===== src/rtl/seq_subtractor.sv =====
// seq_subtractor: multi-cycle subtractor D = a - b - bin, W bits per clock.
// Operands are consumed LSB slice first; a registered borrow links slices.
// Valid/ready handshake on both the operand and result sides.
// Optional feature macro: SUB_OVF_EN adds the signed-overflow output ovf.
module seq_subtractor #(
   parameter int N = 32,
   parameter int W = 8
) (
   input  logic         clk,
   input  logic         rst_n,
   input  logic         in_valid,
   output logic         in_ready,
   input  logic [N-1:0] a,
   input  logic [N-1:0] b,
   input  logic         bin,
   output logic         out_valid,
   input  logic         out_ready,
   output logic [N-1:0] d,
   output logic         bout,
   output logic         zero
`ifdef SUB_OVF_EN
   ,
   output logic         ovf
`endif
);

   localparam int K  = N / W;
   localparam int CW = (K > 1) ? $clog2(K) : 1;
   localparam logic [CW-1:0] LAST = CW'(K - 1);

   typedef enum logic [1:0] {
      IDLE = 2'd0,
      BUSY = 2'd1,
      DONE = 2'd2
   } state_t;

   state_t        state;
   state_t        state_nx;

   logic          accept;
   logic          busy;
   logic          last;

   logic [N-1:0]  a_sh;
   logic [N-1:0]  b_sh;
   logic          borrow;
   logic [CW-1:0] cnt;

   logic [W:0]    sum;
   logic [W-1:0]  s;
   logic          c;
   logic [N-1:0]  d_nx;

   // State register; reset drops any operation in flight.
   always_ff @(posedge clk) begin
      if (!rst_n) begin
         state <= IDLE;
      end else begin
         state <= state_nx;
      end
   end

   // Next-state and handshake outputs; no same-cycle DONE->accept turnaround.
   always_comb begin
      state_nx  = state;
      in_ready  = 1'b0;
      out_valid = 1'b0;
      accept    = 1'b0;
      busy      = 1'b0;
      last      = 1'b0;
      case (state)
         IDLE: begin
            in_ready = 1'b1;
            if (in_valid) begin
               accept   = 1'b1;
               state_nx = BUSY;
            end
         end
         BUSY: begin
            busy = 1'b1;
            if (cnt == LAST) begin
               last     = 1'b1;
               state_nx = DONE;
            end
         end
         DONE: begin
            out_valid = 1'b1;
            if (out_ready) begin
               state_nx = IDLE;
            end
         end
         default: begin
            state_nx = IDLE;
         end
      endcase
   end

   // One slice of a + ~b + !borrow; carry-out of the slice is the inverted borrow.
   always_comb begin
      sum  = {1'b0, a_sh[W-1:0]} + {1'b0, ~b_sh[W-1:0]} + {{W{1'b0}}, ~borrow};
      s    = sum[W-1:0];
      c    = sum[W];
      d_nx = d;
      for (int k = 0; k < K; k++) begin
         if (cnt == CW'(k)) begin
            d_nx[k*W +: W] = s;
         end
      end
   end

   // Slice counter and inter-slice borrow.
   always_ff @(posedge clk) begin
      if (!rst_n) begin
         cnt    <= '0;
         borrow <= 1'b0;
      end else if (accept) begin
         cnt    <= '0;
         borrow <= bin;
      end else if (busy) begin
         cnt    <= cnt + CW'(1);
         borrow <= ~c;
      end
   end

   // Operand shift registers: the next slice is always at the LSB end.
   always_ff @(posedge clk) begin
      if (accept) begin
         a_sh <= a;
         b_sh <= b;
      end else if (busy) begin
         a_sh <= a_sh >> W;
         b_sh <= b_sh >> W;
      end
   end

   // Result registers; flags are finalised on the last slice and then held.
   always_ff @(posedge clk) begin
      if (!rst_n) begin
         d    <= '0;
         bout <= 1'b0;
         zero <= 1'b0;
      end else if (busy) begin
         d <= d_nx;
         if (last) begin
            bout <= ~c;
            zero <= (d_nx == '0);
         end
      end
   end

`ifdef SUB_OVF_EN
   logic a_sgn;
   logic b_sgn;

   // Operand sign bits captured at accept, since the shift registers lose them.
   always_ff @(posedge clk) begin
      if (accept) begin
         a_sgn <= a[N-1];
         b_sgn <= b[N-1];
      end
   end

   // Signed overflow: operand signs differ and result sign differs from a.
   always_ff @(posedge clk) begin
      if (!rst_n) begin
         ovf <= 1'b0;
      end else if (last) begin
         ovf <= (a_sgn != b_sgn) && (d_nx[N-1] != a_sgn);
      end
   end
`endif

endmodule


===== config.mk =====
export PLATFORM = asap7
export DESIGN_NAME = seq_subtractor
export DESIGN_NICKNAME = d
export VERILOG_FILES = /design/src/rtl/seq_subtractor.sv
export SDC_FILE = /design/constraint.sdc
export NUM_CORES = 1
export LEC_CHECK = 0
export BUFFER_PORTS_ARGS = -buffer_cell BUFx2_ASAP7_75t_R
export CAP_MARGIN = 5
export CORE_ASPECT_RATIO = 1.25
export CORE_MARGIN = 2.5
export CORE_UTILIZATION = 45
export CORNER = WC
export DETAILED_ROUTE_END_ITERATION = 6
export PLACE_DENSITY = 0.68
export SETUP_SLACK_MARGIN = 15.0
export SLEW_MARGIN = 20
export SYNTH_ARGS = -nofsm -noshare
export SYNTH_HDL_FRONTEND = slang
export SYNTH_SLANG_ARGS = --single-unit

===== constraint.sdc =====
# times in ps, capacitances in fF
create_clock -name clk -period 1633 [get_ports clk]
set_input_delay 408.25 -clock clk [delete_from_list [all_inputs] [get_ports clk]]
set_output_delay 408.25 -clock clk [all_outputs]
set_load 3 [all_outputs]

== Word-level counts from Yosys, hierarchy flattened ==
Cells that the tools add are included.
Word-level totals
  register bits after elaboration: 103
  input port bits: 69
Operators by class
  multiplexer cells: 21
  equality and inequality tests: 8
  $add $sub $neg: 3
  reduce and logical (&&, ||, !) cells: 7
  bitwise operators: 4
Operators with widths (count)
  32-bit two-way mux: 4
  32-bit logical NOT: 1
  8-bit two-way mux: 4
  8-bit by 8-bit adder with 9-bit output: 1
  9-bit by 1-bit adder with 9-bit output: 1
  1-bit two-way mux: 9
  8-bit inverter: 1
  2-bit equality test (second input constant): 3
  2-bit two-way mux: 3
  2-bit != test (second input constant): 3
  2-bit case mux with 3 select lines: 1
  2-bit by 1-bit equality test with 1-bit output (second input constant): 2
  2-bit logical NOT: 2
  1-bit inverter: 3
  3-bit AND reduction: 1
  2-bit by 1-bit adder with 2-bit output (second input constant): 1
  2-bit AND reduction: 1
  2-bit nonzero test: 1
  2-bit OR reduction: 1

== Logic depth before layout (Yosys ltp) ==
  depth after elaboration: 6
  mapped depth: 12
  gate-level depth less buffers: 11

== Worst setup path after synthesis ==
Ideal clock, no wire load.
  path type: in2reg
  from: input port rst_n
  to: register zero
  setup time: 27.3 ps
  data required time: 1605.7 ps
  cell stages on the path: 6
  path slack: 909.3 ps
  arrival: 696.4 ps
  path through: AND5x1 -> AND5x1 -> AND5x1 -> AND5x1 -> AO32x1 -> BUFx3
RTL lines
  from (decl): RTL line 10  | input logic rst_n,
  to (signal assigned): RTL line 146  | zero <= (d_nx == '0);
  to (decl): RTL line 20  | output logic zero

== Final worst setup path ==
  from: input port in_valid
  to: register b_sh[19]
Between the ends
  cells in the longest elaborated chain, start to end: 3
RTL lines
  from (decl): RTL line 11  | input logic in_valid,
  1-bit two-way mux (*): RTL line 74  | if (in_valid) begin
  1-bit two-way mux (*): RTL line 71  | case (state)
  32-bit two-way mux or 2-bit nonzero test (tied branches)
  to (signal assigned): RTL line 132  | b_sh <= b_sh >> W;
  to (decl): RTL line 45  | logic [N-1:0] b_sh;
Every way passes the cells marked *; elsewhere a longest branch is shown, timed or not.
A chain may end at the register's enable or synchronous reset.

==> impl_summary.md <==
Routing
The length of the first detailed-routing pass in iterations is 4. The count of antenna-violating nets left after detailed routing is 0. For this block, the initial DRC count from the detailed router was 248. The via count is 5377.

In the routed layout, each cell is associated on average with a via count of 6.920. After detailed routing, the average wire length per cell comes to 2.118 um. Summed over all layers, the routed wires come to 1.646 mm. After detailed routing, the number of remaining DRC violations is 0.

Yosys
The share of synthesized area in the top cell type comes to 39.13%. The Yosys warning count is 1. The post-synthesis average cell area is 0.1252 um^2. After synthesis, flip-flops and latches occupy 39.13% of the total area. The number of different library cells in the post-synthesis netlist is 42. The leading area contributor after synthesis is DFFHQNx1_ASAP7_75t_R.

Summing every instance area after synthesis gives 76.76 um^2. In the synthesized netlist the async set-or-reset flop fraction comes to 0%. The cell with the most instances after synthesis is INVx1_ASAP7_75t_R.

The count of mapped cells out of synthesis is 613. The total nets after synthesis is 684. The number of flip-flops and latches in the synthesized netlist is 103. In the synthesized netlist, the cells that appear most often are INVx1_ASAP7_75t_R, DFFHQNx1_ASAP7_75t_R, BUFx2_ASAP7_75t_R. For this run, the leading register cell type out of synthesis is DFFHQNx1_ASAP7_75t_R. By area the synthesized netlist is led by DFFHQNx1_ASAP7_75t_R, AO221x1_ASAP7_75t_R, NOR2x1_ASAP7_75t_R.

Setup path
In this run the critical register-to-register path is launched from a_sh[0]. The critical path's largest stage delay is 153 ps. The critical path start-end classification is in -> reg. The arrival time reported for the critical path endpoint is 967 ps. The worst setup path is captured at a flop. Of all nets on the critical path, the largest fanout is 68.

Traced cell by cell, the critical path runs through BUFx2 -> AND3x1 -> BUFx3 -> AO21x2 -> BUFx2 -> NOR2x1 -> AO221x1. The cell with the largest stage delay on the worst path is AO21x2_ASAP7_75t_R. The cell with the most instances on the worst path is BUFx2_ASAP7_75t_R. The minimum setup slack among reg-to-reg paths is 946 ps. The cell count of the worst reg-to-reg path is 11. STA classifies the critical path startpoint as a primary input. The end of the worst register-to-register path is zero. For the worst setup path, the data required time is 1726 ps.

Floorplanning
The floorplan step set the die width to 16.68 um. The initial cell density of the core is 46.20%. The core area is 166.1 um^2. 105 I/O pins were placed.

From bottom edge to top edge, the die measures 19.60 um. The die area is 327.0 um^2. The count of standard-cell rows is 53.

Flow run
The tool flagged a number of max-cap violations equal to 0.

Power and ir drop
The internal power of the cells totals 109.5 uW. The fraction of power spent switching nets is 33.50%. The total power consumption of the routed design is 166.1 uW.

Dividing total power by cell area gives a power density of 1964 mW/mm^2. The combinational share of power is 34.6%. Summed over all cells, the static leakage comes to 0.9638 uW. The power spent charging and discharging nets is 55.64 uW. The relative contribution of sequential cells to total power is 46.6%.

The part of the total power dissipated in the clock network is 18.8%. VDD sags by at most 0.0005998 V.

Timing
The worst slew slack as a fraction of its limit is 24.21%. At the pin with the least slew margin, the transition time is 242.5 ps. The max-slew violation count is 0. The count of final hold-check violations is 0. Setup repair after global routing left no endpoint under its margin. Clock skew on the completed layout was measured at 8.107 ps. The maximum operating frequency is 1145 MHz.

The final-layout setup total negative slack is 0 ps. The final setup violation count is 0. Subtracting the final worst setup slack from the clock period gives 873.2 ps. In the finished design, the share of the clock period the worst path needs comes to 53.47%.

Global route
The total global-route track usage is 5.923%. The first-pass GRT wire length is 2.512 mm. The via count of the first global-routing pass was 5013. The total congestion overflow is 0. The maximum number of pins on one net before global-route repair is 82.

Final layout
The net total in the final layout is 737. 0 antenna diodes ended up in the layout. The post-route netlist has 35.02% of its cells at a drive strength greater than 1.

The synthesis-to-finish area growth is 10.14%. Once layout is done, the placed cells without fillers occupy 84.55 um^2.

Min path
The min-delay analysis places its worst path in the category reg -> reg. Along the worst hold path, the cell count comes to 2. The hold-critical path endpoint is a_sh[19]. The worst hold path begins at a_sh[27].

Clock tree
Gates resized during post-CTS repair numbered 0. The buffers inserted during post-CTS setup optimization is 0. For this design, the sink count on the clock tree is 103.

After clock tree synthesis, the clock-pin slew on the worst setup and hold paths is 45 ps. The clock reaches the later pin of the worst-skew pair after 99 ps. The number of CTS-inserted buffers is 9.

Buffers inserted to repair hold after CTS numbered 0. The clock passes through at most 2 buffers. TritonCTS built the clock tree. The maximum level of the CTS H-tree is 3.

The tree is rooted in a BUFx4_ASAP7_75t_R.

Placement
The routability-driven placement congestion ratio is 0.5446. The placed standard-cell area is 82.73 um^2. The sum of net half-perimeters after detailed placement is 1.255 mm. The port buffer count is 104.

Status
The flow ran to the end, and the final reports show no timing, DRC or antenna violations.
## flip-flops by register name, summed over array words and instances, names as in the netlist
name / count
zero: 1
state: 2
cnt: 2
b_sh: 32
borrow: 1
d: 32
bout: 1
a_sh: 32
## critical path, delay by kind of cell
kind	cells	cell delay, ps
buffers and inverters	3	259
AOI/OAI and AO/OA	2	205
and+or+nand+nor	2	77
## power groups by stage
stage / combinational (uW) / sequential (uW) / clock (uW)
final: 57.5 / 77.4 / 31.2
after detailed placement: 57.2 / 79.9 / 0
after floorplan: 50.8 / 78.5 / 0
after global routing: 60.5 / 78.0 / 33.2
after global placement: 56.6 / 79.9 / 0
after CTS: 57.4 / 77.5 / 31.6
## cell families (layout without fill, tap and decap cells)
family,after synthesis,after routing,synth area share (%)
buffers and inverters,175,233,12.74
AND/OR/NAND/NOR,127,127,15.08
adder cells (fa/ha/maj),6,6,1.216
XOR/XNOR,10,10,2.108
AO/OA/AOI/OAI,192,192,29.72
flip-flops,103,103,39.13
## routing by layer
layer  global-route usage (%)  share of wire (%)  vias to the layer above  wire (um)
M7                          0                  0                        -          0
M6                          0                  0                        0          0
M5                      2.294                4.7                        0         78
M4                      3.498                 13                       54        213
M3                      11.18                 45                      311        740
M2                      12.10                 37                     2833        614
M1                          -                  -                     2179          -
## per-stage QoR
stage               worst slack (ps)  hold WS (ps)  util (%)  std cells
CTS                            750.8         102.0     50.89        777
floorplan                      909.3         103.1         -        613
detailed placement             644.3         102.0     49.79        761
global route                   737.4         105.0     50.89        777
global placement               654.2         101.4     49.79        761
finish                         759.8         101.5     50.89        777
## cell type report
type / count / area [um^2]
clock buffers: 11 / 1.108
clock inverters: 5 / 0.7144
fillers: 869 / 81.59
inverters: 110 / 4.826
multi-input cells: 335 / 36.96
flip-flops and latches: 103 / 30.03
well taps: 106 / 3.091
repair buffers: 107 / 7.815
## worst max path at each step
stage | start | end | slack, ps | depth (start not counted)
after floorplan | rst_n | zero | 909 | 6
after global placement | in_valid | b_sh[19] | 654 | 7
after detailed placement | in_valid | b_sh[18] | 644 | 7
after CTS | in_valid | b_sh[8] | 751 | 7
after global routing | in_valid | b_sh[18] | 737 | 7
final | in_valid | b_sh[19] | 760 | 7
## placed cells by master, fill, tap and decap left out, types with 2 or more instances in the layout
cell type and instances:
INVx1_ASAP7_75t_R 109, BUFx2_ASAP7_75t_R 107, DFFHQNx1_ASAP7_75t_R 103, NOR2x1_ASAP7_75t_R 57
AO21x1_ASAP7_75t_R 55, AO221x1_ASAP7_75t_R 52, OA211x2_ASAP7_75t_R 37, OA21x2_ASAP7_75t_R 24
AND2x2_ASAP7_75t_R 15, AND3x1_ASAP7_75t_R 14, OR2x2_ASAP7_75t_R 12, NAND2x1_ASAP7_75t_R 11
BUFx4_ASAP7_75t_R 9, AO32x1_ASAP7_75t_R 8, XNOR2x2_ASAP7_75t_R 7, OR3x1_ASAP7_75t_R 6
AND5x1_ASAP7_75t_R 5, MAJx2_ASAP7_75t_R 4, AOI221x1_ASAP7_75t_R 2, XOR2x2_ASAP7_75t_R 2
AO211x2_ASAP7_75t_R 2, OAI21x1_ASAP7_75t_R 2, OA31x2_ASAP7_75t_R 2, FAx1_ASAP7_75t_R 2
INVx3_ASAP7_75t_R 2
Note: power is estimated with default switching activity, not from simulation.
